File: src/rtl/snn_stdp_pkg.sv
// Shared types and constants for the STDP weight-update scheduler.
//   state_e      : scheduler FSM states
//   DT_W, W_W    : default delta-t and weight widths
//   W_MAX, W_MIN : saturation limits for the default weight width
package snn_stdp_pkg;

  localparam int unsigned DT_W = 8;
  localparam int unsigned W_W  = 24;

  localparam logic signed [W_W-1:0] W_MAX = {1'b0, {(W_W-1){1'b1}}};
  localparam logic signed [W_W-1:0] W_MIN = {1'b1, {(W_W-1){1'b0}}};

  typedef enum logic [1:0] {
    StIdle,
    StLookup,
    StAdd,
    StOut
  } state_e;

endpackage

File: src/rtl/rr_arbiter.sv
// Combinational round-robin arbiter.
//   req : request vector
//   ptr : highest-priority index; search runs upward from here and wraps
//   gnt : one-hot grant (all zero when no request)
//   idx : binary index of the granted bit (0 when no request)
module rr_arbiter #(
  parameter int unsigned N_REQ = 4
) (
  input  logic [N_REQ-1:0]         req,
  input  logic [$clog2(N_REQ)-1:0] ptr,
  output logic [N_REQ-1:0]         gnt,
  output logic [$clog2(N_REQ)-1:0] idx
);

  localparam int unsigned IdW = $clog2(N_REQ);

  logic           found;
  logic [IdW-1:0] pos;

  always_comb begin
    gnt   = '0;
    idx   = '0;
    found = 1'b0;
    pos   = '0;
    for (int unsigned k = 0; k < N_REQ; k++) begin
      pos = IdW'((32'(ptr) + k) % N_REQ);
      if (!found && req[pos]) begin
        found    = 1'b1;
        gnt[pos] = 1'b1;
        idx      = pos;
      end
    end
  end

endmodule

File: src/rtl/stdp_update_sched.sv
// Shares one registered LTD lookup table among N_REQ synapse-update requesters.
// Each granted request is looked up, added to its weight with signed saturation
// and presented on a valid/ready result channel. One request in flight at a time.
//   clk, rst       : clock, synchronous active-high reset
//   req_valid/dt/w : per-requester request, packed delta-t and current weight
//   req_ready      : one-hot accept strobe (IDLE only)
//   lut_in/lut_out : registered LUT address, LUT data one cycle later
//   upd_valid/id/w : saturated result, requester index; upd_ready consumes it
module stdp_update_sched #(
  parameter int unsigned N_REQ = 4,
  parameter int unsigned DT_W  = snn_stdp_pkg::DT_W,
  parameter int unsigned W_W   = snn_stdp_pkg::W_W
) (
  input  logic                     clk,
  input  logic                     rst,
  input  logic [N_REQ-1:0]         req_valid,
  input  logic [N_REQ*DT_W-1:0]    req_dt,
  input  logic [N_REQ*W_W-1:0]     req_w,
  output logic [N_REQ-1:0]         req_ready,
  output logic [DT_W-1:0]          lut_in,
  input  logic [W_W-1:0]           lut_out,
  output logic                     upd_valid,
  output logic [$clog2(N_REQ)-1:0] upd_id,
  output logic [W_W-1:0]           upd_w,
  input  logic                     upd_ready
);

  import snn_stdp_pkg::*;

  localparam int unsigned IdW = $clog2(N_REQ);
  localparam logic [W_W-1:0] SatMax = {1'b0, {(W_W-1){1'b1}}};
  localparam logic [W_W-1:0] SatMin = {1'b1, {(W_W-1){1'b0}}};

  state_e         state_q, state_d;
  logic [IdW-1:0] ptr_q, id_q;
  logic [W_W-1:0] w_q;

  logic [N_REQ-1:0] arb_gnt;
  logic [IdW-1:0]   arb_idx;

  logic [W_W:0]   sum;
  logic [W_W-1:0] sat;

  rr_arbiter #(
    .N_REQ(N_REQ)
  ) u_arb (
    .req(req_valid),
    .ptr(ptr_q),
    .gnt(arb_gnt),
    .idx(arb_idx)
  );

  // Sign-extend both operands one bit; the top two sum bits disagreeing means
  // overflow, and the top bit then gives the direction.
  always_comb begin
    sum = {w_q[W_W-1], w_q} + {lut_out[W_W-1], lut_out};
    sat = sum[W_W-1:0];
    if (sum[W_W] != sum[W_W-1]) begin
      sat = sum[W_W] ? SatMin : SatMax;
    end
  end

  always_comb begin
    state_d   = state_q;
    req_ready = '0;
    unique case (state_q)
      StIdle: begin
        if (|req_valid) begin
          req_ready = arb_gnt;
          state_d   = StLookup;
        end
      end
      StLookup: state_d = StAdd;
      StAdd:    state_d = StOut;
      StOut:    if (upd_ready) state_d = StIdle;
      default:  state_d = StIdle;
    endcase
  end

  always_ff @(posedge clk) begin
    if (rst) begin
      state_q   <= StIdle;
      ptr_q     <= '0;
      id_q      <= '0;
      w_q       <= '0;
      lut_in    <= '0;
      upd_valid <= 1'b0;
      upd_id    <= '0;
      upd_w     <= '0;
    end else begin
      state_q <= state_d;
      case (state_q)
        StIdle: begin
          if (|req_valid) begin
            id_q   <= arb_idx;
            w_q    <= req_w[W_W*arb_idx +: W_W];
            lut_in <= req_dt[DT_W*arb_idx +: DT_W];
            ptr_q  <= (arb_idx == IdW'(N_REQ-1)) ? '0 : arb_idx + 1'b1;
          end
        end
        StAdd: begin
          upd_w     <= sat;
          upd_id    <= id_q;
          upd_valid <= 1'b1;
          lut_in    <= '0;
        end
        StOut: begin
          if (upd_ready) upd_valid <= 1'b0;
        end
        default: ;
      endcase
    end
  end

endmodule
File: config.mk
export PLATFORM = ihp-sg13g2
export DESIGN_NAME = stdp_update_sched
export DESIGN_NICKNAME = d
export VERILOG_FILES = /design/src/rtl/snn_stdp_pkg.sv /design/src/rtl/rr_arbiter.sv /design/src/rtl/stdp_update_sched.sv
export SDC_FILE = /design/constraint.sdc
export NUM_CORES = 1
export LEC_CHECK = 0
export BUFFER_PORTS_ARGS = -buffer_cell sg13g2_buf_1
export CAP_MARGIN = 0
export CORE_MARGIN = 18
export CORE_UTILIZATION = 46
export DETAILED_ROUTE_END_ITERATION = 8
export GPL_TIMING_DRIVEN = 0
export HOLD_SLACK_MARGIN = 0.02
export PLACE_DENSITY = 0.85
export SETUP_SLACK_MARGIN = 0.4
export SYNTH_ARGS = -nofsm -noshare
export SYNTH_HDL_FRONTEND = slang
export SYNTH_HIERARCHICAL = 1
export SYNTH_SLANG_ARGS = --single-unit
File: constraint.sdc
create_clock -name clk -period 3.1 [get_ports clk]
set_clock_uncertainty 0.15 [all_clocks]
set_input_delay 0.31 -clock clk [delete_from_list [all_inputs] [get_ports clk]]
set_output_delay 0.31 -clock clk [all_outputs]
set_load 0.02 [all_outputs]
==> impl_metrics.env, run 1 <==
export IMPL_hpwlAfterDp_um=20470
export IMPL_ir_drop_mv=4.558
export IMPL_whs_ns=0.1172
export IMPL_hp_class="input port to flop"
export IMPL_num_vias=5344
export IMPL_drc_errors=0
export IMPL_cp_start_kind="flop"
export IMPL_cts_root_buf="buf_8"
export IMPL_drive_above_1_share_pct=9.265
export IMPL_p_int_mw=2.449
export IMPL_p_clk_share_pct=34.0
export IMPL_status="finished, violations left"
export IMPL_setup_viol=0
export IMPL_max_freq_mhz=398.1
export IMPL_cap_violations=0
export IMPL_violations="fanout limit"
export IMPL_layout_commonest_cell="buf_1"
export IMPL_p_comb_share_pct=26.1
export IMPL_worstPathArrival_ns=2.53
export IMPL_drv_fanout=1
export IMPL_grt_pass1_vias=5587
export IMPL_grtUsageTotal_pct=10.03
export IMPL_viasPerCell=5.691
export IMPL_first_pass_iters=4
export IMPL_synth_cell_types=40
export IMPL_final_nets=1085
export IMPL_finalCritPeriodShare_pct=81.02
export IMPL_slew_viol_final=0
export IMPL_slowest_stage="dfrbpq_1"
export IMPL_synth_area_um2=9571
export IMPL_avgSynthCellArea_um2=15.39
export IMPL_grt_first_pass_wirelength_um=37420
export IMPL_hold_violations=0
export IMPL_cts_tree="built"
export IMPL_placed_cells=907
export IMPL_p_seq_share_pct=39.9
export IMPL_grt_max_degree=17
export IMPL_cellLeakagePower_nw=554.7
export IMPL_cellPowerDensity_nw_per_um2=260.9
export IMPL_grt_remaining_overflow=0
export IMPL_path_delay_family="buffers and inverters"
export IMPL_syn_to_final_growth_pct=30.33
export IMPL_cp_required_ns=3.12
export IMPL_crit_top_cell="buf_4"
export IMPL_rsz0062_at_grt="false"
export IMPL_netlist_instances=622
export IMPL_cp_max_fo=8
export IMPL_numClockSinks=65
export IMPL_setup_tns_ns=0
export IMPL_fp_dieW_um=180.2
export IMPL_synth_warning_count=4
export IMPL_synth_seq_cells=65
export IMPL_io_pins=198
export IMPL_max_stage_delay_ns=0.21
export IMPL_wire_per_inst_um=25.89
export IMPL_clkLatencyLatePin_ns=0.29
export IMPL_final_cell_mix="buf_1, nand2_1, dfrbpq_1, tiehi, o21ai_1"
export IMPL_start_util_pct=47.52
export IMPL_path_cells="nor2_2, o21ai_1, a221oi_1, buf_4, a221oi_1, buf_4, o21ai_1, buf_4, buf_1, nand4_1, and3_2, nor2_2, buf_8, buf_2, a21oi_2"
export IMPL_switching_share_pct=24.72
export IMPL_switchingPower_uw=804.4
export IMPL_yosysSeqAreaShare_pct=33.27
export IMPL_fp_dieH_um=180.2
export IMPL_antenna_found_initial=0
export IMPL_worst_path_buf_inv=6
export IMPL_clkTransAtPathRegs_ns=0.03
export IMPL_critical_path_class="flop to flop"
export IMPL_synth_ff_type="dfrbpq_1"
export IMPL_wl_um=24310
export IMPL_drt_iter0_drc=268
export IMPL_port_buffers=192
export IMPL_die_area_um2=32490
export IMPL_fin_crit_ns=2.512
export IMPL_layout_cells_non_filler=939
export IMPL_gp_congestion=0.6206
export IMPL_cts_buffers=17
export IMPL_worstSetupEndpointType="flop"
export IMPL_cts_hold_buf=0
export IMPL_clk_path_buf_depth=2
export IMPL_num_antenna_cells=0
export IMPL_tightest_slew_ns=0.4384
export IMPL_fp_row_count=37
export IMPL_coreArea_um2=20140
export IMPL_drt_antenna_violating_nets=0
export IMPL_nWellTaps=0
export IMPL_ctsHtreeMaxLevel=4
export IMPL_relSlewSlack_pct=82.51
==> tightest hold or removal path, stage by stage <==
cell     delay (ns)
buf_1          0.06
inv_1          0.04
nand2_1        0.04
a21oi_1        0.06
==> power by group through the flow <==
stage	Combinational (mW)	Sequential [mW]	Clock [mW]
after floorplan	0.597	1.33	0
after global routing	0.926	1.31	1.16
after global placement	0.799	1.31	0
final	0.848	1.30	1.11
after detailed placement	0.840	1.31	0
after CTS	0.846	1.30	1.12
==> path summary, 6_finish.rpt <==
path / depth (start not counted) / slack, ns / to / start
worst max register to register: 15 / 0.59 / upd_w[5] / w_q[1]
worst min register to register: 2 / 0.14 / upd_id[1] / id_q[1]
worst min-delay path: 4 / 0.12 / state_q[0] / upd_ready
worst max-delay path: 15 / 0.59 / upd_w[5] / w_q[1]
==> kinds of logic (layout without fill, tap and decap cells) <==
| logic type | count (synthesis) | after routing | share of synthesized area, % |
|---|---|---|---|
| xor gates and xnor gates | 33 | 33 | 5.005 |
| and+or+nand+nor | 240 | 240 | 21.54 |
| AOI/OAI and AO/OA | 172 | 172 | 18.63 |
| DFF | 65 | 65 | 33.27 |
| muxes | 36 | 36 | 13.50 |
| other | 1 | 65 | 0.07583 |
| buffers and inverters | 75 | 328 | 7.981 |
==> cell type report <==
class,count,area [um2]
fill,1068,7666
multi-input combinational,481,5616
sequential,65,3184
timing repair buffer,221,1608
clock buffer,17,749.3
buffer,54,645.9
tie,65,471.7
inverter,21,117.9
clock inverter,15,81.65
==> timing repair <==
item / 4_1_cts / 5_1_grt
resized for setup: 0 / 2
setup buffers: 0 / 0
endpoints found under the setup margin: 0 / 16
==> layer usage <==
metal   global-route usage, %  routed length, um
Metal2                  25.52              12910
Metal5                      0                  0
Metal4                 0.1640                688
Metal3                  15.59              10710
==> sequential cells by signal, indices dropped and copies added (netlist names) <==
signal and count:
upd_w 24, state_q 2, id_q 2, upd_valid 1
w_q 24, lut_in 8, upd_id 2, ptr_q 2
==> metrics by stage <==
stage,util (%),cell area (um2),worst slack [ns],total power [mW]
5_1_grt,61.94,12470,0.4129,3.391
3_3_place_gp,56.75,11430,0.8021,2.107
6_report,61.94,12470,0.5884,3.254
3_5_place_dp,57.79,11640,0.3436,2.149
4_1_cts,61.92,12470,0.4796,3.266
2_1_floorplan,-,10040,1.114,1.925
==> Yosys cell counts, types with 12 or more instances <==
library cell   n  share of area (%)
a21oi_1       58                5.5
a21oi_2       21                3.2
a22oi_1       14                1.6
and2_1        13                1.2
buf_1         32                2.4
dfrbpq_1      65                 33
inv_1         19                1.1
mux4_1        32                 13
nand2_1       86                6.5
nand2_2       12                1.4
nand3_1       20                1.9
nor2_1        44                3.3
nor3_1        14                1.3
o21ai_1       61                5.8
xnor2_1       20                3.0
xor2_1        13                2.0
Power figures use the tool's default switching activity.
==> run 2: changes to the inputs <==
--- a/config.mk
+++ b/config.mk
@@ -5,6 +5,7 @@
 export SDC_FILE = /design/constraint.sdc
 export NUM_CORES = 1
 export LEC_CHECK = 0
+export ABC_AREA = 1
 export BUFFER_PORTS_ARGS = -buffer_cell sg13g2_buf_1
 export CAP_MARGIN = 0
 export CORE_MARGIN = 18
@@ -12,7 +13,7 @@
 export DETAILED_ROUTE_END_ITERATION = 8
 export GPL_TIMING_DRIVEN = 0
 export HOLD_SLACK_MARGIN = 0.02
-export PLACE_DENSITY = 0.85
+export PLACE_DENSITY = 0.88
 export SETUP_SLACK_MARGIN = 0.4
 export SYNTH_ARGS = -nofsm -noshare
 export SYNTH_HDL_FRONTEND = slang
==> constraint.sdc (replaced) <==
create_clock -name clk -period 2.1 [get_ports clk]
set_clock_uncertainty 0.15 [all_clocks]
set_input_delay 0.21 -clock clk [delete_from_list [all_inputs] [get_ports clk]]
set_output_delay 0.21 -clock clk [all_outputs]
set_load 0.02 [all_outputs]
==> impl_metrics.env, run 2 <==
export IMPL_status="finished, violations left"
export IMPL_violations="fanout limit, setup timing"
export IMPL_synth_most_common_cell="o21ai_1"
export IMPL_hp_class="input port to flop"
export IMPL_yosysSeqAreaShare_pct=33.98
export IMPL_clkLatencyLatePin_ns=0.29
export IMPL_grt_first_pass_wirelength_um=47840
export IMPL_hold_violations=0
export IMPL_yosysTopAreaCell="dfrbpq_1"
export IMPL_cts_root_buf="buf_8"
export IMPL_drive_above_1_share_pct=18.79
export IMPL_fp_row_count=37
export IMPL_post_place_ws_ns=-0.6116
export IMPL_yosysTopAreaCellShare_pct=33.98
export IMPL_port_buffers=196
export IMPL_whs_ns=0.07769
export IMPL_final_cell_mix="buf_1, o21ai_1, inv_1"
export IMPL_cellLeakagePower_nw=435.7
export IMPL_grt_max_degree=17
export IMPL_ctsHtreeMaxLevel=4
export IMPL_grt_remaining_overflow=0
export IMPL_r2r_start="w_q[0]"
export IMPL_cp_max_fo=2
export IMPL_netlist_instances=768
export IMPL_gp_congestion=0.6017
export IMPL_placed_cells=1070
export IMPL_cts_buffers=17
export IMPL_syn_to_final_growth_pct=64.94
export IMPL_first_pass_iters=4
export IMPL_hold_path_depth=5
export IMPL_layout_commonest_cell="buf_1"
export IMPL_hold_start="req_dt[1]"
export IMPL_clkTransAtPathRegs_ns=0.03
export IMPL_critical_path_class="flop to flop"
export IMPL_worst_path_buf_inv=26
export IMPL_drt_iter0_drc=647
export IMPL_cap_violations=0
export IMPL_hold_path_end="lut_in[1]"
export IMPL_r2r_end="upd_w[2]"
export IMPL_use_metal2_pct=36.23
export IMPL_drt_antenna_violating_nets=0
export IMPL_ir_drop_mv=11.82
export IMPL_synth_warning_count=4
export IMPL_nWellTaps=0
export IMPL_antenna_found_initial=0
export IMPL_grt_pass1_vias=6786
export IMPL_tightest_slew_ns=0.2554
export IMPL_reg2reg_depth=31
export IMPL_crit_cells=31
export IMPL_worstSetupEndpointType="flop"
export IMPL_finalCritPeriodShare_pct=137.0
export IMPL_fin_util_pct=77.78
export IMPL_clk_path_buf_depth=2
export IMPL_rsz0062_at_grt="true"
export IMPL_worstPathArrival_ns=2.90
export IMPL_synth_cell_types=30
export IMPL_cellPowerDensity_nw_per_um2=661.0
export IMPL_grtUsageTotal_pct=13.47
export IMPL_metal3_usage_pct=18.49
export IMPL_synthTopCellsByArea="dfrbpq_1, o21ai_1, a21oi_1, nor2_1, nand2_1"
export IMPL_max_freq_mhz=347.6
export IMPL_relSlewSlack_pct=89.81
export IMPL_crit_top_cell="buf_1"
export IMPL_cp_required_ns=2.12
export IMPL_layout_cells_non_filler=1272
export IMPL_coreArea_um2=19870
export IMPL_cts_tree="built"
export IMPL_avgSynthCellArea_um2=12.20
export IMPL_numClockSinks=65
export IMPL_fp_dieW_um=178.7
export IMPL_wl_um=34960
export IMPL_io_pins=198
export IMPL_drc_errors=0
export IMPL_synth_common_cells="o21ai_1, inv_1, a21oi_1"
export IMPL_setup_viol=61
export IMPL_fin_ws_ns=-0.7768
export IMPL_drv_fanout=1
export IMPL_synth_ff_type="dfrbpq_1"
export IMPL_slowest_stage="dfrbpq_2"
export IMPL_die_area_um2=31940
export IMPL_power_mw=10.22
export IMPL_final_nets=1418
export IMPL_slew_viol_final=0
export IMPL_use_metal4_pct=1.319
export IMPL_fin_crit_ns=2.877
export IMPL_synth_area_um2=9371
export IMPL_cp_start_kind="flop"
export IMPL_synth_seq_cells=65
export IMPL_reg_top3="upd_w x24, w_q x24, lut_in x8"
export IMPL_viasPerCell=5.916
export IMPL_path_delay_family="buffers and inverters"
export IMPL_r2r_setup_slack_ns=-0.78
export IMPL_fp_dieH_um=178.7
export IMPL_start_util_pct=47.16
export IMPL_grt_busiest_layer="Metal2"
export IMPL_wire_per_inst_um=27.49
export IMPL_hpwlAfterDp_um=21760
export IMPL_num_antenna_cells=0
export IMPL_max_stage_delay_ns=0.20
export IMPL_num_vias=7525
## run 2: cell count changes after synthesis, moves of 12 or more
cell     delta
inv_1      +77
mux4_1     -32
o21ai_1    +95
a21oi_1    +29
nor2_1     +32
and2_1     -12
a22oi_1    -13
nand2_2    +36
nand2_1    -12
## run 2: worst register-to-register path: cells and delay by family, from the launching register on
| family | cells | stage delay [ns] |
|---|---|---|
| AO/OA/AOI/OAI | 2 | 0.22 |
| AND/OR/NAND/NOR | 2 | 0.13 |
| flip-flops | 1 | 0.20 |
| buffers and inverters | 26 | 1.95 |
| XOR/XNOR | 1 | 0.12 |
## run 2: area by class of cell
class | count | area [um2]
Sequential cell | 65 | 3190
Tie cell | 65 | 471.7
Buffer | 44 | 827.4
Multi-Input combinational cell | 559 | 5333
Clock buffer | 17 | 749.3
Inverter | 99 | 564.3
Timing Repair Buffer | 408 | 4240
Clock inverter | 15 | 81.65
Fill cell | 812 | 4414
## run 2: how the worst max path moves through the flow
stage | startpoint | to | slack, ns
after floorplan | lut_out[0] | upd_w[15] | -0.006
after global placement | lut_out[0] | upd_w[1] | -0.30
after detailed placement | lut_out[0] | upd_w[20] | -0.61
after CTS | w_q[0] | upd_w[20] | -0.22
after global routing | w_q[0] | upd_w[2] | -0.89
final | w_q[0] | upd_w[2] | -0.78
## run 2: per-stage QoR
step,setup TNS [ns],instance area (um2)
detailed placement,-23.16,11590
finish,-14.30,15460
global route,-22.19,15460
floorplan,-0.1142,9861
global placement,-6.564,11280
CTS,-4.889,14660
## run 2: cells by family (layout without fill, tap and decap cells)
logic type,count (synthesis),after routing,share of synthesized area (%)
AOI/OAI and AO/OA,268,268,27.34
and+or+nand+nor,264,264,23.89
buffers and inverters,143,583,10.53
DFF,65,65,33.98
xor gates and xnor gates,27,27,4.182
other,1,65,0.07744
## run 2: metal layers
layer | up-vias | wire length, um
Metal2 | 3449 | 17660
Metal4 | 10 | 3810
Metal5 | - | 60
Metal1 | 3485 | -
Metal3 | 581 | 13430
## run 2: power by group
group | total, mW | internal [mW] | switching [mW]
Sequential | 2.21 | 2.06 | 0.141
Combinational | 6.35 | 3.28 | 3.06
Clock | 1.66 | 1.16 | 0.505
Total | 10.2 | 6.51 | 3.71
## run 2: repair_timing
item	CTS	global route
pin swaps	91	43
gates resized for setup	165	69
endpoints found under the hold margin	3	0
setup buffers	123	44
endpoints found under the setup margin	63	65
hold buffers	3	0
==> run 3: changes to the inputs <==
--- a/config.mk
+++ b/config.mk
@@ -6,6 +6,7 @@
 export NUM_CORES = 1
 export LEC_CHECK = 0
 export ABC_AREA = 1
+export ABC_CLOCK_PERIOD_IN_PS = 2100
 export BUFFER_PORTS_ARGS = -buffer_cell sg13g2_buf_1
 export CAP_MARGIN = 0
 export CORE_MARGIN = 18
@@ -14,6 +15,7 @@
 export GPL_TIMING_DRIVEN = 0
 export HOLD_SLACK_MARGIN = 0.02
 export PLACE_DENSITY = 0.88
+export REMOVE_ABC_BUFFERS = 1
 export SETUP_SLACK_MARGIN = 0.4
 export SYNTH_ARGS = -nofsm -noshare
 export SYNTH_HDL_FRONTEND = slang
==> constraint.sdc (replaced) <==
create_clock -name clk -period 2.1 [get_ports clk]
set_clock_uncertainty 0.15 [all_clocks]
set_input_delay 0.63 -clock clk [delete_from_list [all_inputs] [get_ports clk]]
set_output_delay 0.63 -clock clk [all_outputs]
set_load 0.02 [all_outputs]
==> impl_metrics.env, run 3 (synthesis results as in run 2) <==
export IMPL_drt_antenna_violating_nets=0
export IMPL_cts_root_buf="buf_8"
export IMPL_cts_tree="built"
export IMPL_cts_hold_buf=0
export IMPL_wl_um=31320
export IMPL_cp_start_kind="input port"
export IMPL_die_area_um2=31940
export IMPL_clkLatencyLatePin_ns=0.30
export IMPL_fp_dieH_um=178.7
export IMPL_first_pass_iters=5
export IMPL_drt_iter0_drc=595
export IMPL_drv_fanout=1
export IMPL_fp_dieW_um=178.7
export IMPL_hpwlAfterDp_um=20020
export IMPL_rsz0062_at_grt="true"
export IMPL_grtUsageTotal_pct=12.53
export IMPL_reg2reg_depth=29
export IMPL_placed_cells=1054
export IMPL_port_buffers=197
export IMPL_cellLeakagePower_nw=453.9
export IMPL_finalCritPeriodShare_pct=127.2
export IMPL_cap_violations=0
export IMPL_cp_max_fo=2
export IMPL_wire_per_inst_um=25.99
export IMPL_fin_ws_ns=-0.5712
export IMPL_hold_path_depth=2
export IMPL_num_vias=6997
export IMPL_whs_ns=0.1512
export IMPL_grt_max_degree=17
export IMPL_hp_class="flop to flop"
export IMPL_power_mw=9.621
export IMPL_setup_viol=59
export IMPL_grt_pass1_vias=6509
export IMPL_ctsHtreeMaxLevel=4
export IMPL_drt_metal2_wl_um=16120
export IMPL_crit_top_cell="nand2_2"
export IMPL_fp_row_count=37
export IMPL_setup_tns_ns=-15.23
export IMPL_nWellTaps=0
export IMPL_reg_top3="upd_w x24, w_q x24, lut_in x8"
export IMPL_tightest_slew_ns=0.2332
export IMPL_wl_metal3_um=11550
export IMPL_worstSetupEndpointType="flop"
export IMPL_start_util_pct=47.16
export IMPL_max_freq_mhz=374.4
export IMPL_viasPerCell=5.807
export IMPL_clk_path_buf_depth=2
export IMPL_relSlewSlack_pct=90.70
export IMPL_max_stage_delay_ns=0.16
export IMPL_clkTransAtPathRegs_ns=0.03
export IMPL_layout_commonest_cell="buf_1"
export IMPL_drive_above_1_share_pct=21.16
export IMPL_metal4WireLength_um=3633
export IMPL_drc_errors=0
export IMPL_violations="fanout limit, setup timing"
export IMPL_grt_first_pass_wirelength_um=45090
export IMPL_coreArea_um2=19870
export IMPL_slew_viol_final=0
export IMPL_critical_path_class="input port to flop"
export IMPL_fin_crit_ns=2.671
export IMPL_cellPowerDensity_nw_per_um2=627.7
export IMPL_gp_congestion=0.5480
export IMPL_slowest_stage="xor2_1"
export IMPL_hold_violations=0
export IMPL_num_antenna_cells=0
export IMPL_worstPathArrival_ns=2.69
export IMPL_io_pins=198
export IMPL_final_nets=1351
export IMPL_layout_cells_non_filler=1205
export IMPL_fin_util_pct=77.14
export IMPL_final_cell_mix="buf_1, o21ai_1, inv_1"
export IMPL_antenna_found_initial=0
export IMPL_status="finished, violations left"
export IMPL_grt_remaining_overflow=0
export IMPL_cp_required_ns=2.12
export IMPL_cts_buffers=17
export IMPL_syn_to_final_growth_pct=63.56
export IMPL_ir_drop_mv=10.67
export IMPL_numClockSinks=65
[run 3: changes by cell type in the layout (fill, tap and decap cells not counted), sizes merged]
cell,delta
dlygate4sd3,-3
buf,-64
[run 3: layer usage]
metal   share of wire, %  GRT usage, %  vias up
Metal1                 -             -     3356
Metal2                51         33.62     3175
Metal3                37         16.64      462
Metal4                12         2.043        4
Metal5             0.057             0        -
[run 3: through the flow]
stage / cell area (um2) / setup slack [ns]
after floorplan: 9397 / -1.563
after detailed placement: 11330 / -1.392
after global routing: 15330 / -0.6680
after CTS: 14750 / -0.3997
after global placement: 10830 / -3.167
final: 15330 / -0.5712
[run 3: worst paths after layout]
path              start        end  slack, ns
max          lut_out[2]  upd_w[13]      -0.57
min             w_q[21]    w_q[21]       0.15
max reg2reg      w_q[0]  upd_w[13]      -0.42
min reg2reg     w_q[21]    w_q[21]       0.15
[run 3: area by class of cell]
class / instances / area, um2
clock buffer: 17 / 749.3
sequential: 65 / 3188
tie: 65 / 471.7
clock inverter: 15 / 81.65
inverter: 99 / 611.5
timing repair buffer: 385 / 4712
multi-input combinational: 559 / 5514
fill: 758 / 4543
[run 3: worst max-delay path, delay by kind of cell]
family	cells	cell delay, ns
AO/OA/AOI/OAI	2	0.14
XOR/XNOR	2	0.27
buffers and inverters	12	0.77
AND/OR/NAND/NOR	13	0.85
[run 3: timing repair]
item                                    4_1_cts  5_1_grt
hold endpoints to repair                      0        0
setup buffers                                85       34
gates resized for setup                     242       51
endpoints found under the setup margin       64       64
pin swaps                                    83       49
gates cloned                                  0        0
[run 3: power by group]
group	internal (mW)	switching, mW
registers	2.06	0.133
logic	2.94	2.81
clock network	1.16	0.511
total	6.17	3.45
